## src/rtl/serial_seq_gen_pkg.sv

```systemverilog
// Shared types and helpers for the serial pattern transmitter.
//   state_e  : FSM state encoding
//   len_norm : maps a requested length of 0 or >w onto w
package serial_seq_gen_pkg;

  typedef enum logic [1:0] {
    ST_IDLE = 2'd0,
    ST_SEND = 2'd1,
    ST_GAP  = 2'd2
  } state_e;

  // Out-of-range lengths fall back to the full pattern width.
  function automatic int unsigned len_norm(input int unsigned len, input int unsigned w);
    return ((len == 0) || (len > w)) ? w : len;
  endfunction

endpackage

```

## src/rtl/serial_seq_gen_if.sv

```systemverilog
// Load port of the serial pattern transmitter.
//   load_valid : load request (master -> slave)
//   load_ready : slave can accept this cycle (slave -> master)
//   load_pat   : pattern bits, MSB of the used field sent first
//   load_len   : pattern length, 1..W (0 or >W means W)
//   load_rep   : extra repetitions (0 = send once)
interface serial_seq_gen_if #(
  parameter int unsigned W  = 8,
  parameter int unsigned RW = 4
);
  import serial_seq_gen_pkg::*;

  localparam int unsigned LW = $clog2(W) + 1;

  logic          load_valid;
  logic          load_ready;
  logic [W-1:0]  load_pat;
  logic [LW-1:0] load_len;
  logic [RW-1:0] load_rep;

  modport master (
    output load_valid,
    output load_pat,
    output load_len,
    output load_rep,
    input  load_ready
  );

  modport slave (
    input  load_valid,
    input  load_pat,
    input  load_len,
    input  load_rep,
    output load_ready
  );

endinterface

```

## src/rtl/serial_seq_gen_counter.sv

```systemverilog
// Loadable down-counter that saturates at zero, with a terminal-count flag.
//   clk, reset_n : clock, async active-low reset
//   load         : load load_val (has priority over dec)
//   dec          : decrement by one, holding at zero
//   cnt          : current count (registered)
//   tc_c         : cnt == 0 (combinational)
module seq_down_counter
  import serial_seq_gen_pkg::*;
#(
  parameter int unsigned CW = 4
) (
  input  logic          clk,
  input  logic          reset_n,
  input  logic          load,
  input  logic          dec,
  input  logic [CW-1:0] load_val,
  output logic [CW-1:0] cnt,
  output logic          tc_c
);

  // Count register; never wraps below zero.
  always_ff @(posedge clk or negedge reset_n) begin
    if (!reset_n) begin
      cnt <= '0;
    end else if (load) begin
      cnt <= load_val;
    end else if (dec && (cnt != '0)) begin
      cnt <= cnt - CW'(1);
    end
  end

  assign tc_c = (cnt == '0);

endmodule

```

## src/rtl/serial_seq_gen.sv

```systemverilog
// Serial bit-pattern transmitter: latches a pattern from the load port and
// shifts it out MSB-first on x, optionally repeating with GAP idle cycles between.
//   clk, reset_n : clock, async active-low reset
//   load_if      : load port (valid/ready, pattern, length, repeat count)
//   abort        : synchronous abort of any send in progress
//   x, x_valid   : serial data and its qualifier (registered)
//   busy         : sending or in an inter-repetition gap (registered)
//   done         : one-cycle pulse after the final bit (registered)
module serial_seq_gen
  import serial_seq_gen_pkg::*;
#(
  parameter int unsigned W   = 8,
  parameter int unsigned RW  = 4,
  parameter int unsigned GAP = 2
) (
  input  logic              clk,
  input  logic              reset_n,
  serial_seq_gen_if.slave   load_if,
  input  logic              abort,
  output logic              x,
  output logic              x_valid,
  output logic              busy,
  output logic              done
);

  localparam int unsigned LW = $clog2(W) + 1;
  localparam int unsigned GW = (GAP > 1) ? $clog2(GAP) : 1;
  localparam logic [GW-1:0] GAP_LOAD = (GAP > 0) ? GW'(GAP - 1) : '0;

  state_e        state_q, state_d;
  logic [W-1:0]  pat_q;
  logic [LW-1:0] len_q;
  logic [RW-1:0] rep_q;

  logic          accept_c;
  logic [LW-1:0] len_in;

  logic          idx_load, idx_dec, idx_tc;
  logic [LW-1:0] idx_load_val, idx_cnt;
  logic          gap_load, gap_dec, gap_tc;
  logic [GW-1:0] unused_gap_cnt;

  logic          rep_dec;
  logic          x_d, xv_d, done_d;
  logic [W-1:0]  sel_pat, sel_bits;
  logic [LW-1:0] sel_idx;

  assign load_if.load_ready = (state_q == ST_IDLE) && !abort;
  assign accept_c           = load_if.load_valid && load_if.load_ready;
  assign len_in             = LW'(len_norm(32'(load_if.load_len), W));

  // Index of the bit currently on x.
  seq_down_counter #(.CW(LW)) u_idx_cnt (
    .clk      (clk),
    .reset_n  (reset_n),
    .load     (idx_load),
    .dec      (idx_dec),
    .load_val (idx_load_val),
    .cnt      (idx_cnt),
    .tc_c     (idx_tc)
  );

  // Remaining idle cycles in the current gap.
  seq_down_counter #(.CW(GW)) u_gap_cnt (
    .clk      (clk),
    .reset_n  (reset_n),
    .load     (gap_load),
    .dec      (gap_dec),
    .load_val (GAP_LOAD),
    .cnt      (unused_gap_cnt),
    .tc_c     (gap_tc)
  );

  // Next state and next-cycle output values; x is chosen from the bit that
  // will be current after the edge so that it can be registered.
  always_comb begin
    state_d      = state_q;
    idx_load     = 1'b0;
    idx_dec      = 1'b0;
    idx_load_val = len_q - LW'(1);
    gap_load     = 1'b0;
    gap_dec      = 1'b0;
    rep_dec      = 1'b0;
    xv_d         = 1'b0;
    done_d       = 1'b0;
    sel_pat      = pat_q;
    sel_idx      = idx_cnt;

    case (state_q)
      ST_IDLE: begin
        if (accept_c) begin
          state_d      = ST_SEND;
          idx_load     = 1'b1;
          idx_load_val = len_in - LW'(1);
          sel_pat      = load_if.load_pat;
          sel_idx      = len_in - LW'(1);
          xv_d         = 1'b1;
        end
      end
      ST_SEND: begin
        if (abort) begin
          state_d = ST_IDLE;
        end else if (!idx_tc) begin
          idx_dec = 1'b1;
          sel_idx = idx_cnt - LW'(1);
          xv_d    = 1'b1;
        end else if (rep_q != '0) begin
          rep_dec = 1'b1;
          if (GAP > 0) begin
            state_d  = ST_GAP;
            gap_load = 1'b1;
          end else begin
            idx_load = 1'b1;
            sel_idx  = len_q - LW'(1);
            xv_d     = 1'b1;
          end
        end else begin
          state_d = ST_IDLE;
          done_d  = 1'b1;
        end
      end
      ST_GAP: begin
        if (abort) begin
          state_d = ST_IDLE;
        end else if (gap_tc) begin
          state_d  = ST_SEND;
          idx_load = 1'b1;
          sel_idx  = len_q - LW'(1);
          xv_d     = 1'b1;
        end else begin
          gap_dec = 1'b1;
        end
      end
      default: state_d = ST_IDLE;
    endcase

    sel_bits = sel_pat >> sel_idx;
    x_d      = xv_d & sel_bits[0];
  end

  // State, latched load fields and registered outputs.
  always_ff @(posedge clk or negedge reset_n) begin
    if (!reset_n) begin
      state_q <= ST_IDLE;
      pat_q   <= '0;
      len_q   <= '0;
      rep_q   <= '0;
      x       <= 1'b0;
      x_valid <= 1'b0;
      busy    <= 1'b0;
      done    <= 1'b0;
    end else begin
      state_q <= state_d;
      if (accept_c) begin
        pat_q <= load_if.load_pat;
        len_q <= len_in;
        rep_q <= load_if.load_rep;
      end else if (rep_dec) begin
        rep_q <= rep_q - RW'(1);
      end
      x       <= x_d;
      x_valid <= xv_d;
      busy    <= (state_d != ST_IDLE);
      done    <= done_d;
    end
  end

endmodule

```

## src/flat_wrapper.sv

```systemverilog
// flat-port wrapper written by rule: the top's interface ports become plain ports
module serial_seq_gen_flat import serial_seq_gen_pkg::*;
#(
  parameter int unsigned W   = 8,
  parameter int unsigned RW  = 4,
  parameter int unsigned GAP = 2
)
  (clk, reset_n, abort, x, x_valid, busy, done, load_if_load_valid, load_if_load_pat, load_if_load_len, load_if_load_rep, load_if_load_ready);
  serial_seq_gen_if #(.W(W), .RW(RW)) load_if_i ();
  input  logic clk;
  input  logic reset_n;
  input  logic abort;
  output logic x;
  output logic x_valid;
  output logic busy;
  output logic done;
  input wire logic [$bits(load_if_i.load_valid)-1:0] load_if_load_valid;
  input wire logic [$bits(load_if_i.load_pat)-1:0] load_if_load_pat;
  input wire logic [$bits(load_if_i.load_len)-1:0] load_if_load_len;
  input wire logic [$bits(load_if_i.load_rep)-1:0] load_if_load_rep;
  output wire logic [$bits(load_if_i.load_ready)-1:0] load_if_load_ready;
  assign load_if_i.load_valid = load_if_load_valid;
  assign load_if_i.load_pat = load_if_load_pat;
  assign load_if_i.load_len = load_if_load_len;
  assign load_if_i.load_rep = load_if_load_rep;
  assign load_if_load_ready = load_if_i.load_ready;
  serial_seq_gen #(.W(W), .RW(RW), .GAP(GAP)) u_core (.clk(clk), .reset_n(reset_n), .load_if(load_if_i), .abort(abort), .x(x), .x_valid(x_valid), .busy(busy), .done(done));
endmodule
```

## config.mk

```make
export PLATFORM = asap7
export DESIGN_NAME = serial_seq_gen_flat
export DESIGN_NICKNAME = d
export VERILOG_FILES = /design/src/rtl/serial_seq_gen_pkg.sv /design/src/rtl/serial_seq_gen_if.sv /design/src/rtl/serial_seq_gen_counter.sv /design/src/rtl/serial_seq_gen.sv /design/src/flat_wrapper.sv
export SDC_FILE = /design/constraint.sdc
export NUM_CORES = 1
export LEC_CHECK = 0
export BUFFER_PORTS_ARGS = -buffer_cell BUFx2_ASAP7_75t_R
export CAP_MARGIN = 5
export CELL_PAD_IN_SITES_DETAIL_PLACEMENT = 0
export CELL_PAD_IN_SITES_GLOBAL_PLACEMENT = 1
export CORE_MARGIN = 1.2
export CORE_UTILIZATION = 30
export CORNER = BC
export CTS_BUF_LIST = BUFx8_ASAP7_75t_R
export DETAILED_ROUTE_END_ITERATION = 8
export PLACE_DENSITY = 0.54
export RECOVER_POWER = 50
export REMOVE_ABC_BUFFERS = 1
export SLEW_MARGIN = 20
export SYNTH_ARGS = -nofsm -noshare
export SYNTH_HDL_FRONTEND = slang
export SYNTH_SLANG_ARGS = --single-unit
```

## constraint.sdc

```tcl
# times in ps, capacitances in fF
create_clock -name clk -period 270 [get_ports clk]
set_clock_uncertainty 15 [all_clocks]
set_input_delay 0 -clock clk [delete_from_list [all_inputs] [get_ports clk]]
set_output_delay 0 -clock clk [all_outputs]
set_load 3 [all_outputs]
```

After elaboration in Yosys (flattened, before gate mapping)
Cells that the tools add are included.
{ "totals": {"output_inout_bits": 5, "inputBits": 20, "regBits": 27, "word_cells": 78} }
{ "op_classes": {"n_eq_ne": 2, "muxes": 43, "n_reduce_logical": 15, "n_bitwise": 1, "addsub": 5, "order_cmp": 1, "n_shift": 1} }
{ "op_table": {"columns": ["operator", "count"], "rows": [
  ["2-to-1 mux 4 bit", 12],
  ["2-to-1 mux 1 bit", 19],
  ["2-to-1 mux 8 bit", 2],
  ["subtractor 4 x 1 -> 4 bit, second input constant", 4],
  ["2-to-1 mux 2 bit", 6],
  ["case mux 4 bit (3 select lines)", 1],
  ["logical NOT 4 bit", 2],
  ["nonzero test 2 bit", 4],
  ["nonzero test 4 bit", 2],
  ["right shift 8 x 4 -> 1 bit", 1],
  ["case mux 2 bit (3 select lines)", 1],
  ["> comparator 4 bit, second input constant", 1],
  ["logical AND 1 bit", 4],
  ["case mux 1 bit (3 select lines)", 1],
  ["equality test 2 x 1 -> 1 bit, second input constant", 1],
  ["equality test 2 bit, second input constant", 1],
  ["logical NOT 2 bit", 1],
  ["case mux 1 bit (2 select lines)", 1],
  ["AND 1 bit", 1],
  ["logical NOT 1 bit", 1],
  ["logical OR 1 bit", 1],
  ["subtractor 1 bit, second input constant", 1]
]} }

Longest topological paths before layout
Gate-level depths: netlist of the first run.
{ "depth": {"ltp_word": 8, "depth_mapped": 10, "ltp_nobuf": 8} }

Hierarchy
From an unflattened synthesis of the first run, not the netlist that was laid out.
{ "hier_totals": {"cells_unflattened": 197, "area_unflattened_um2": 26.434} }
{ "modules_own_cells": {"columns": ["module", "cells_per_inst", "area_per_inst_um2", "n_inst"], "rows": [
  ["serial_seq_gen", 164, 21.826, 1],
  ["seq_down_counter at u_core.u_idx_cnt", 28, 3.878, 1],
  ["seq_down_counter at u_core.u_gap_cnt", 5, 0.729, 1]
]} }

Worst setup path before layout of the first run
Ideal clock, no wire load.
{ "synth_timing": {"path_kind": "flip-flop to flip-flop", "from": "register u_core.u_idx_cnt.cnt[0]", "to": "register u_core.x", "n_path_buf": 2, "arrival_ps": 201.5, "setup_slack_ps": 38.8, "required_ps": 240.3, "stages_incl_launch_ff": 10, "cell_sequence": "DFFASRHQNx1 > BUFx6f > AND3x4 > AND4x2 > NOR3x1 > AO22x2 > BUFx6f > NOR3x1 > OA211x2 > AO31x2"} }
{ "synth_between": {"elab_chain_cells": 6} }
{ "synth_rtl": {"columns": ["item", "line", "source"], "rows": [
  ["start, declared", "serial_seq_gen_counter.sv:17", "output logic [CW-1:0] cnt,"],
  ["start signal, assigned", "serial_seq_gen_counter.sv:26", "cnt <= load_val;"],
  ["start signal, assigned", "serial_seq_gen_counter.sv:28", "cnt <= cnt - CW'(1);"],
  ["subtractor 4 x 1 -> 4 bit or logical NOT 4 bit (tied branches)", "serial_seq_gen.sv:105, serial_seq_gen_counter.sv:32", null],
  ["2-to-1 mux 4 bit", "serial_seq_gen.sv:103", "end else if (!idx_tc) begin"],
  ["2-to-1 mux 4 bit", "serial_seq_gen.sv:101", "if (abort) begin"],
  ["case mux 4 bit (3 select lines)", "serial_seq_gen.sv:89", "case (state_q)"],
  ["right shift 8 x 4 -> 1 bit", "serial_seq_gen.sv:137", "sel_bits = sel_pat >> sel_idx;"],
  ["AND 1 bit *", "serial_seq_gen.sv:138", "x_d = xv_d & sel_bits[0];"],
  ["via u_core.x_d", "serial_seq_gen.sv:44", "logic x_d, xv_d, done_d;"],
  ["end signal, assigned", "serial_seq_gen.sv:148", "x <= 1'b0;"],
  ["end signal, assigned", "serial_seq_gen.sv:161", "x <= x_d;"],
  ["end, declared", "serial_seq_gen.sv:20", "output logic x,"]
]} }
Mark *: on every way through the listed nets, which the timed path passes. The rest lies on a longest branch.
A chain may end at the register's enable or synchronous reset.

==> results.toml, run 1 <==
[power_and_ir_drop]
share_clk_of_total_power_pct = 12.8
power.static_leakage_nw = 17.2
ir_drop_v = 0.00408
power.density_cell_area_nw_per_um2 = 24100
power.share.switching_pct = 36.8
sequentialPowerShare_pct = 35.6
p_int_mw = 0.509
net_switching_power_mw = 0.296
share_comb_of_total_power_pct = 51.6

[logic_synthesis]
yosys_register_bits = 26
post-synth-top-area-cell = "DFFASRHQNx1_ASAP7_75t_R"
mappedNetlistArea_um2 = 24.4
synth.top_cell.area_share_pct = 40.5
yosys-top-cells-area = "DFFASRHQNx1_ASAP7_75t_R, OA21x2_ASAP7_75t_R, NAND2x1_ASAP7_75t_R"
synth.yosys.seq_area_share_pct = 40.5
synthesis.area_per_instance_um2 = 0.150
synth_warnings = 1
syn_inst = 162
synthDistinctLibCells = 37

[placed_design]
gp_congestion = 0.498
io_buffers = 24
place_hpwl_um = 352

[layout]
share_of_post_route_cells_with_drive_strength_above_1_pct = 54.9
n_antenna_cell = 0
num-nets-final = 294
syn_to_final_growth_pct = 37.3

[critical_path]
criticalPathCategory = "reg2reg"
ff2ff_path_depth = 8
timing.reg2reg.setup_slack_ps = 13
setup.worst_path.end_class = "flop"
critical-path-max-stage-delay_ps = 62
critical_path_depth = 8
arrival_ps = 265
worstPathCellList = "NAND2x2, OR3x1, BUFx3, NAND2x1, OA21x2, AO211x2, OA211x2, AO31x2"
cp-start-kind = "flop"
worst-path-max-fanout = 19
critPathBufInv = 1
worst-endpoint-required_ps = 278
cp_top_family = "compound AO/OA/AOI/OAI gates"
critPathSlowestCell = "DFFASRHQNx1_ASAP7_75t_R"

[cts]
cts_made_buffers = 3
clock_latency_ps = 36
cts.hold.buffers_added = 62
h_tree_levels = 1
tritoncts = "done"
postCtsResizedCells = 0
clk_transition_reported_paths_ps = 15
post-cts-setup-buffer-count = 0
number_of_clock_sinks = 26
cell_at_the_root_of_the_clock_tree = "BUFx8_ASAP7_75t_R"
clockBufferDepth = 2

[floorplan]
initial_utilization_pct = 31.5
floorplan.die_area_um2 = 130
dieHeight_um = 11.4
coreArea_um2 = 77.4
boundaryPins = 25
die_width_um = 11.4
num_rows = 32

[timing]
rsz_0062_raised_after_global_routing = "no"
worst-slew-pin-transition_ps = 92.2
final-hold-violation-count = 0
maximum_frequency_from_static_timing_analysis_ghz = 3.89
timing.slew.headroom_pct = 71.2
finalHoldWorstSlack_ps = 0.390
report.final.setup_viol = 0
setup_tns_ps = 0
final_period_minus_worst_setup_slack_ps = 257
timing_max_transition_violations_final = 0
final.period_utilization_pct = 95.2

[run_status]
run_status = "finished, final reports clean"

[flow_run]
cap_violations = 0

[global_routing]
grt_overflow = 0
grt_first_pass_wirelength_um = 829
grt_start_max_net_pins = 27
number_of_global_route_vias_before_repair = 1800
grt_usage_pct = 4.72

[routing]
final_antenna_net_count = 0
drt-total-wl_um = 489
dr_total_vias = 1858
average_wire_per_cell_in_the_routed_design_um = 1.45
m4_length_um = 20
vias_per_cell = 5.51
route.layer.m2.wl_um = 211
drc = 0
m3_length_um = 241
drtIter0Drc = 18
drt_pass_1_iters = 2

[worst_hold_path]
min_path_type = "in2reg"
min_path_cells = 5
==> state kept, by name (all words and copies together), names as in the netlist <==
register              count
u_core.pat_q              8
u_core.busy               1
u_core.u_idx_cnt.cnt      4
u_core.x_valid            1
u_core.x                  1
u_core.len_q              4
u_core.rep_q              4
u_core.u_gap_cnt.cnt      1
u_core.state_q            1
u_core.done               1
==> metrics by stage <==
step	std cells	area, um2	setup slack (ps)	total power [mW]	util [%]
after floorplan	178	24.3	-28.9	0.598	-
after global placement	271	28.3	19.5	0.658	36.6
after detailed placement	271	28.3	16.9	0.660	36.6
after CTS	337	33.4	14.3	0.811	43.2
after global routing	337	33.4	7.25	0.837	43.2
final	337	33.4	13.1	0.806	43.2
==> worst paths after layout <==
| kind | from | end |
|---|---|---|
| max | u_core.x_valid$_DFF_PN0_ | u_core.x$_DFF_PN0_ |
| min | load_if_load_pat[0] | u_core.pat_q[0]$_DFF_PN0_ |
| max reg2reg | u_core.x_valid$_DFF_PN0_ | u_core.x$_DFF_PN0_ |
| min reg2reg | u_core.u_gap_cnt.cnt$_DFFE_PN0P_ | u_core.state_q[1]$_DFF_PN0_ |
| max in group asynchronous | reset_n | u_core.rep_q[0]$_DFFE_PN0P_ |
| min in group asynchronous | reset_n | u_core.pat_q[1]$_DFF_PN0_ |
==> Yosys cell counts <==
library cell / n
AND2x2_ASAP7_75t_R: 10
AND3x1_ASAP7_75t_R: 4
AND3x4_ASAP7_75t_R: 1
AND4x1_ASAP7_75t_R: 4
AND4x2_ASAP7_75t_R: 2
AND5x1_ASAP7_75t_R: 1
AO211x2_ASAP7_75t_R: 4
AO21x1_ASAP7_75t_R: 11
AO222x2_ASAP7_75t_R: 1
AO22x2_ASAP7_75t_R: 1
AO31x2_ASAP7_75t_R: 1
AOI211x1_ASAP7_75t_R: 1
AOI21x1_ASAP7_75t_R: 3
AOI22x1_ASAP7_75t_R: 1
BUFx2_ASAP7_75t_R: 1
BUFx3_ASAP7_75t_R: 1
BUFx6f_ASAP7_75t_R: 7
DFFASRHQNx1_ASAP7_75t_R: 26
INVx1_ASAP7_75t_R: 17
INVx2_ASAP7_75t_R: 2
INVx4_ASAP7_75t_R: 2
NAND2x1_ASAP7_75t_R: 12
NAND2x2_ASAP7_75t_R: 1
NOR2x1_ASAP7_75t_R: 4
NOR3x1_ASAP7_75t_R: 3
NOR3x2_ASAP7_75t_R: 1
OA211x2_ASAP7_75t_R: 6
OA21x2_ASAP7_75t_R: 13
OA31x2_ASAP7_75t_R: 1
OAI21x1_ASAP7_75t_R: 4
OAI22x1_ASAP7_75t_R: 1
OR2x2_ASAP7_75t_R: 2
OR3x1_ASAP7_75t_R: 3
OR4x1_ASAP7_75t_R: 2
TIEHIx1_ASAP7_75t_R: 1
XNOR2x2_ASAP7_75t_R: 6
XOR2x2_ASAP7_75t_R: 1
==> routing by layer <==
metal,track usage [%],share of wire [%]
M4,1.02,4.1
M3,9.38,49
M5,1.58,3.3
M6,0,0
M2,10.9,43
M7,0,0
==> final cells by class <==
cell class / instances / area [um2]
fill: 397 / 44.0
inverter: 21 / 1.04
timing repair buffer: 91 / 6.71
tie: 26 / 1.14
clock inverter: 1 / 0.0729
clock buffer: 3 / 0.525
sequential: 26 / 9.86
tap: 64 / 1.87
multi-input combinational: 105 / 12.2
==> power by group through the flow <==
| stage | clock (mW) | combinational [mW] | sequential [mW] |
|---|---|---|---|
| 4_1_cts | 0.105 | 0.418 | 0.287 |
| 5_1_grt | 0.108 | 0.437 | 0.292 |
| 2_1_floorplan | 0 | 0.311 | 0.288 |
| 6_report | 0.103 | 0.416 | 0.287 |
| 3_5_place_dp | 0 | 0.370 | 0.290 |
| 3_3_place_gp | 0 | 0.368 | 0.290 |
==> placed cells by master (no fill, tap or decap), types with 3 or more instances in the layout <==
| master | netlist | routed |
|---|---|---|
| NOR2x1_ASAP7_75t_R | 4 | 4 |
| AND3x1_ASAP7_75t_R | 4 | 4 |
| AND2x2_ASAP7_75t_R | 10 | 10 |
| AND4x1_ASAP7_75t_R | 4 | 4 |
| DFFASRHQNx1_ASAP7_75t_R | 26 | 26 |
| OR3x1_ASAP7_75t_R | 3 | 3 |
| TIEHIx1_ASAP7_75t_R | 1 | 26 |
| BUFx8_ASAP7_75t_R | 0 | 3 |
| NAND2x1_ASAP7_75t_R | 12 | 12 |
| OA211x2_ASAP7_75t_R | 6 | 6 |
| BUFx2_ASAP7_75t_R | 1 | 86 |
| AO211x2_ASAP7_75t_R | 4 | 4 |
| AO21x1_ASAP7_75t_R | 11 | 11 |
| OA21x2_ASAP7_75t_R | 13 | 13 |
| NOR3x1_ASAP7_75t_R | 3 | 3 |
| BUFx3_ASAP7_75t_R | 1 | 5 |
| INVx1_ASAP7_75t_R | 17 | 17 |
| AOI21x1_ASAP7_75t_R | 3 | 3 |
| XNOR2x2_ASAP7_75t_R | 6 | 6 |
| OAI21x1_ASAP7_75t_R | 4 | 4 |
==> worst reg2reg max path, delay by kind of cell, from the launching register on <==
family	cells	stage delay (ps)
AO/OA/AOI/OAI	4	76
buffers and inverters	1	29
flip-flops	1	62
AND/OR/NAND/NOR	3	63
==> kinds of logic (layout without fill, tap and decap cells) <==
family	after synthesis	count (layout)	synth area share, %
other cells	1	26	0.180
buf+inv	30	116	9.10
xor+xnor	7	7	4.61
simple gates	50	50	21.1
flops	26	26	40.5
compound gates	48	48	24.5
Note: power is estimated with default switching activity, not from simulation.
==> run 2: changes to the inputs <==
- CORE_ASPECT_RATIO: not set -> 1.75
==> run 2 against run 1 <==
  * The flow now finishes with violations (negative hold slack)
  * Core utilization is 0.22 points higher
  * Register-to-register slack improved by 3 ps
  * Non-clock buffer count fell by 1
  * Final cell count increased by 5.9%
  * Worst setup slack better by 2.7 ps
  * Clock power down 8%
  * Power shrank 1.2%
  * Fmax increased by 1.1%
  * Critical path type unchanged
  * Largest power group unchanged
==> results.toml, run 2 (same netlist as run 1, synthesis figures left out) <==
[routing]
dr_total_vias = 1863
route.layer.m2.wl_um = 157
drt-total-wl_um = 516
final_antenna_net_count = 0
drt_pass_1_iters = 2
m3_length_um = 310
average_wire_per_cell_in_the_routed_design_um = 1.45
vias_per_cell = 5.22
drtIter0Drc = 15
m4_length_um = 24
drc = 0

[placed_design]
io_buffers = 24
gp_congestion = 0.521
pre_cts_ws_ps = 17.9
standard_cell_area_after_detailed_placement_um2 = 29.1
place_hpwl_um = 399

[floorplan]
initial_utilization_pct = 31.1
floorplan.die_area_um2 = 132
coreArea_um2 = 78.4
die_width_um = 9.21
boundaryPins = 25
num_rows = 43
dieHeight_um = 14.3

[timing]
maximum_frequency_from_static_timing_analysis_ghz = 3.93
rsz_0062_raised_after_global_routing = "no"
final_period_minus_worst_setup_slack_ps = 254
timing_max_transition_violations_final = 0
final.period_utilization_pct = 94.1
worst-slew-pin-transition_ps = 85.1
layout_setup_ws_ps = 15.8
setup_tns_ps = 0
report.final.setup_viol = 0
finalHoldWorstSlack_ps = -0.0759
final-hold-violation-count = 2
timing.slew.headroom_pct = 73.4

[power_and_ir_drop]
power.static_leakage_nw = 17.2
power.density_cell_area_nw_per_um2 = 23400
ir_drop_v = 0.00467

[flow_run]
cap_violations = 0

[layout]
layout_commonest_cell = "BUFx2_ASAP7_75t_R"
syn_to_final_growth_pct = 39.6
largest_register_ff_count = 8
share_of_post_route_cells_with_drive_strength_above_1_pct = 54.6
final_cell_mix = "BUFx2_ASAP7_75t_R, DFFASRHQNx1_ASAP7_75t_R, TIEHIx1_ASAP7_75t_R, INVx1_ASAP7_75t_R, OA21x2_ASAP7_75t_R"
num-nets-final = 293
fill_cells = 417
final-seq-area_um2 = 9.86
n_antenna_cell = 0
largest-register = "u_core.pat_q"
multi_input_comb_area_um2 = 12.2
post_route_cell_area_um2 = 34.0

[global_routing]
globalRoute.busiestLayer = "M3"
grt_start_max_net_pins = 27
grt_usage_pct = 5.02
number_of_global_route_vias_before_repair = 1910
grt_overflow = 0
globalRoutem3Util_pct = 12.2
grt_util_m4_pct = 1.07
grt_first_pass_wirelength_um = 852
global_routing_m2_resource_utilization_pct = 8.31

[cts]
clk_transition_reported_paths_ps = 14
cts_made_buffers = 3
number_of_clock_sinks = 26
post-cts-setup-buffer-count = 0
cell_at_the_root_of_the_clock_tree = "BUFx8_ASAP7_75t_R"
clock_latency_ps = 36
tritoncts = "done"
h_tree_levels = 1
clockBufferDepth = 2

[critical_path]
critical-path-max-stage-delay_ps = 51
arrival_ps = 263
timing.reg2reg.setup_slack_ps = 16
worst-path-max-fanout = 8
worst-endpoint-required_ps = 278
worstPathCellList = "BUFx3, INVx1, AND5x1, AO21x1, NOR3x2, INVx4, AND2x2, OA211x2, AO31x2"
cp-start-kind = "flop"
critPathSlowestCell = "DFFASRHQNx1_ASAP7_75t_R"
criticalPathCategory = "reg2reg"
setup.worst_path.end_class = "flop"

[run_status]
run_status = "finished with violations"
failed_checks = "negative hold slack"

[worst_hold_path]
min_path_type = "in2reg"
==> run 2: what timing repair did <==
action                     CTS  global route
setup endpoints to repair    0             0
gates resized for setup      0             0
hold buffers                57             3
hold endpoints to repair    50             3
==> run 2: final cells by class <==
type / count / area share (%)
clock buffer: 3 / 1.54
inverter: 21 / 3.04
multi-input combinational: 105 / 36.0
sequential: 26 / 29.0
tap: 86 / 7.37
tie: 26 / 3.34
timing repair buffer: 90 / 19.7
==> run 2: power by group <==
part           switching [mW]  internal (mW)  leakage [nW]  total [mW]
clock                  0.0442         0.0507         0.457      0.0950
sequential             0.0616          0.225          3.03       0.287
combinational           0.185          0.229          13.7       0.414
==> run 2: final timing paths <==
check,start,endpoint,cells past startpoint
max,u_core.state_q[1]$_DFF_PN0_,u_core.x$_DFF_PN0_,9
min,load_if_load_pat[1],u_core.pat_q[1]$_DFF_PN0_,5
max reg2reg,u_core.state_q[1]$_DFF_PN0_,u_core.x$_DFF_PN0_,9
min reg2reg,u_core.pat_q[7]$_DFF_PN0_,u_core.pat_q[7]$_DFF_PN0_,2
max in group asynchronous,reset_n,u_core.len_q[0]$_DFFE_PN0P_,5
min in group asynchronous,reset_n,u_core.pat_q[7]$_DFF_PN0_,5
==> run 2: critical path: cells and delay by family, from the launching register on <==
family / cells / cell delay, ps
simple gates: 3 / 69
compound gates: 3 / 57
flops: 1 / 51
buf+inv: 3 / 47
==> run 2: routing by layer <==
metal	vias up	share of wire (%)
M4	19	4.7
M6	0	0
M2	1032	30
M3	68	60
M1	744	-
M7	-	0
M5	0	4.7
==> run 2: per-stage QoR <==
stage	total power, mW	utilization, %	instances
after CTS	0.802	43.1	354
after detailed placement	0.668	37.2	294
after global routing	0.827	43.4	357
after global placement	0.663	37.2	294
after floorplan	0.598	-	178
final	0.796	43.4	357
==> run 3: changes to the inputs <==
- CELL_PAD_IN_SITES_DETAIL_PLACEMENT: 0 -> not set
- CELL_PAD_IN_SITES_GLOBAL_PLACEMENT: 1 -> not set
- PLACE_DENSITY: 0.54 -> 0.46
==> run 3 against run 2 <==
  * The run now ends clean
  * Critical path depth decreased by 1
  * First-iteration DRC count increased by 110%
  * Sequential power about the same
  * Wire length unchanged
  * Global-route usage decreased by 0.056 points
  * Design area increased by 0.69%
  * Combinational power about the same
  * Die area unchanged
  * Flip-flop and latch count unchanged
  * Power increased by 2.9%
  * Critical endpoint unchanged
  * Highest routed layer unchanged
==> results.toml, run 3 (same netlist as run 1, synthesis figures left out) <==
[routing]
vias_per_cell = 5.11
drt_pass_1_iters = 3
topRoutingLayerUsed = "M5"
drc = 0
drtIter0Drc = 32
drt-total-wl_um = 516
m3_length_um = 303
final_antenna_net_count = 0
average_wire_per_cell_in_the_routed_design_um = 1.44
route.layer.m2.wl_um = 175
m4_length_um = 19
dr_total_vias = 1836

[layout]
stdcell_count = 359
fill_cells = 423
share_of_post_route_cells_with_drive_strength_above_1_pct = 54.9
largest-register = "u_core.pat_q"
n_antenna_cell = 0
final_cell_mix = "BUFx2_ASAP7_75t_R, DFFASRHQNx1_ASAP7_75t_R, TIEHIx1_ASAP7_75t_R, INVx1_ASAP7_75t_R, OA21x2_ASAP7_75t_R"
syn_to_final_growth_pct = 40.6
num-nets-final = 294
final-seq-area_um2 = 9.86
largest_register_ff_count = 8
multi_input_comb_area_um2 = 12.2
layout_commonest_cell = "BUFx2_ASAP7_75t_R"

[critical_path]
worst-path-max-fanout = 8
critPathSlowestCell = "DFFASRHQNx1_ASAP7_75t_R"
worstPathCellList = "INVx2, AND3x1, AO21x1, NOR3x2, INVx4, AND2x2, OA211x2, AO31x2"
critical-path-max-stage-delay_ps = 62
setup.worst_path.end_class = "flop"
cp-start-kind = "flop"
cp_top_family = "simple AND/OR/NAND/NOR gates"
critPathBufInv = 2
worst-endpoint-required_ps = 278
arrival_ps = 255
criticalPathCategory = "reg2reg"

[power_and_ir_drop]
power.density_cell_area_nw_per_um2 = 23900
finalPower_mw = 0.819
share_comb_of_total_power_pct = 50.8
net_switching_power_mw = 0.294
power.share.switching_pct = 35.9
power.static_leakage_nw = 17.4
p_int_mw = 0.525
sequentialPowerShare_pct = 35.3
ir_drop_v = 0.00498
share_clk_of_total_power_pct = 13.8

[floorplan]
die_width_um = 9.21
initial_utilization_pct = 31.1
num_rows = 43
floorplan.die_area_um2 = 132
coreArea_um2 = 78.4
dieHeight_um = 14.3
boundaryPins = 25

[timing]
timing_max_transition_violations_final = 0
report.final.setup_viol = 0
worst-slew-pin-transition_ps = 92.7
final_period_minus_worst_setup_slack_ps = 247
rsz_0062_raised_after_global_routing = "no"
timing.slew.headroom_pct = 71.0
setup_tns_ps = 0
maximum_frequency_from_static_timing_analysis_ghz = 4.05
final.period_utilization_pct = 91.5
finalHoldWorstSlack_ps = 0.445
final-hold-violation-count = 0

[global_routing]
grt_overflow = 0
number_of_global_route_vias_before_repair = 1870
grt_start_max_net_pins = 27
grt_first_pass_wirelength_um = 842
grt_usage_pct = 4.97

[cts]
cts_made_buffers = 3
post-cts-setup-buffer-count = 0
tritoncts = "done"
clock_latency_ps = 35
number_of_clock_sinks = 26
clockBufferDepth = 2
cell_at_the_root_of_the_clock_tree = "BUFx8_ASAP7_75t_R"
h_tree_levels = 1
clk_transition_reported_paths_ps = 14

[flow_run]
cap_violations = 0

[placed_design]
place_hpwl_um = 380
gp_congestion = 0.523
io_buffers = 24
numPlacedInstances = 293

[run_status]
run_status = "finished, final reports clean"

[worst_hold_path]
min_path_type = "in2reg"
-- run 3: power groups by stage --
stage | clock, mW | combinational, mW | sequential, mW
floorplan | 0 | 0.311 | 0.288
global placement | 0 | 0.371 | 0.293
detailed placement | 0 | 0.370 | 0.293
CTS | 0.115 | 0.419 | 0.290
global route | 0.120 | 0.435 | 0.295
finish | 0.113 | 0.416 | 0.289
-- run 3: metrics by stage --
stage / worst slack, ps / cell area, um2 / util (%)
after floorplan: -28.9 / 24.3 / -
after global placement: 24.7 / 29.0 / 37.0
after detailed placement: 26.3 / 29.0 / 37.0
after CTS: 23.8 / 34.2 / 43.7
after global routing: 17.7 / 34.2 / 43.7
final: 23.1 / 34.2 / 43.7
-- run 3: what timing repair did --
item | in CTS | in global routing
resized for setup | 0 | 0
endpoints found under the hold margin | 49 | 0
hold buffers | 62 | 0
-- run 3: cell type report --
cell class	count	share of cell area (%)
repair buffers	91	19.8
multi-input cells	105	35.8
clock buffers	4	2.04
inverters	21	3.02
tie cells	26	3.32
flip-flops and latches	26	28.8
well taps	86	7.32
-- run 3: path summary, 6_finish.rpt --
path	startpoint	end	slack, ps	cells past startpoint
max in group asynchronous	reset_n	u_core.u_idx_cnt.cnt[3]$_DFFE_PN0P_	211	5
worst min register to register	u_core.u_gap_cnt.cnt$_DFFE_PN0P_	u_core.state_q[1]$_DFF_PN0_	34	1
worst max register to register	u_core.x_valid$_DFF_PN0_	u_core.x$_DFF_PN0_	23	8
worst min-delay path	load_if_load_pat[6]	u_core.pat_q[6]$_DFF_PN0_	0.4	5
worst max-delay path	u_core.x_valid$_DFF_PN0_	u_core.x$_DFF_PN0_	23	8
min in group asynchronous	reset_n	u_core.x_valid$_DFF_PN0_	6	5
-- run 3: worst reg2reg max path, stage by stage, from the launching register on --
cell	delay, ps
DFFASRHQNx1_ASAP7_75t_R	62
INVx2_ASAP7_75t_R	23
AND3x1_ASAP7_75t_R	28
AO21x1_ASAP7_75t_R	24
NOR3x2_ASAP7_75t_R	21
INVx4_ASAP7_75t_R	10
AND2x2_ASAP7_75t_R	15
OA211x2_ASAP7_75t_R	19
AO31x2_ASAP7_75t_R	17
-- run 3: per-layer routing --
metal	up-vias	GRT usage [%]
M3	60	12.3
M7	-	0
M2	1012	8.43
M5	0	1.70
M1	747	-
M6	0	0
M4	17	1.19
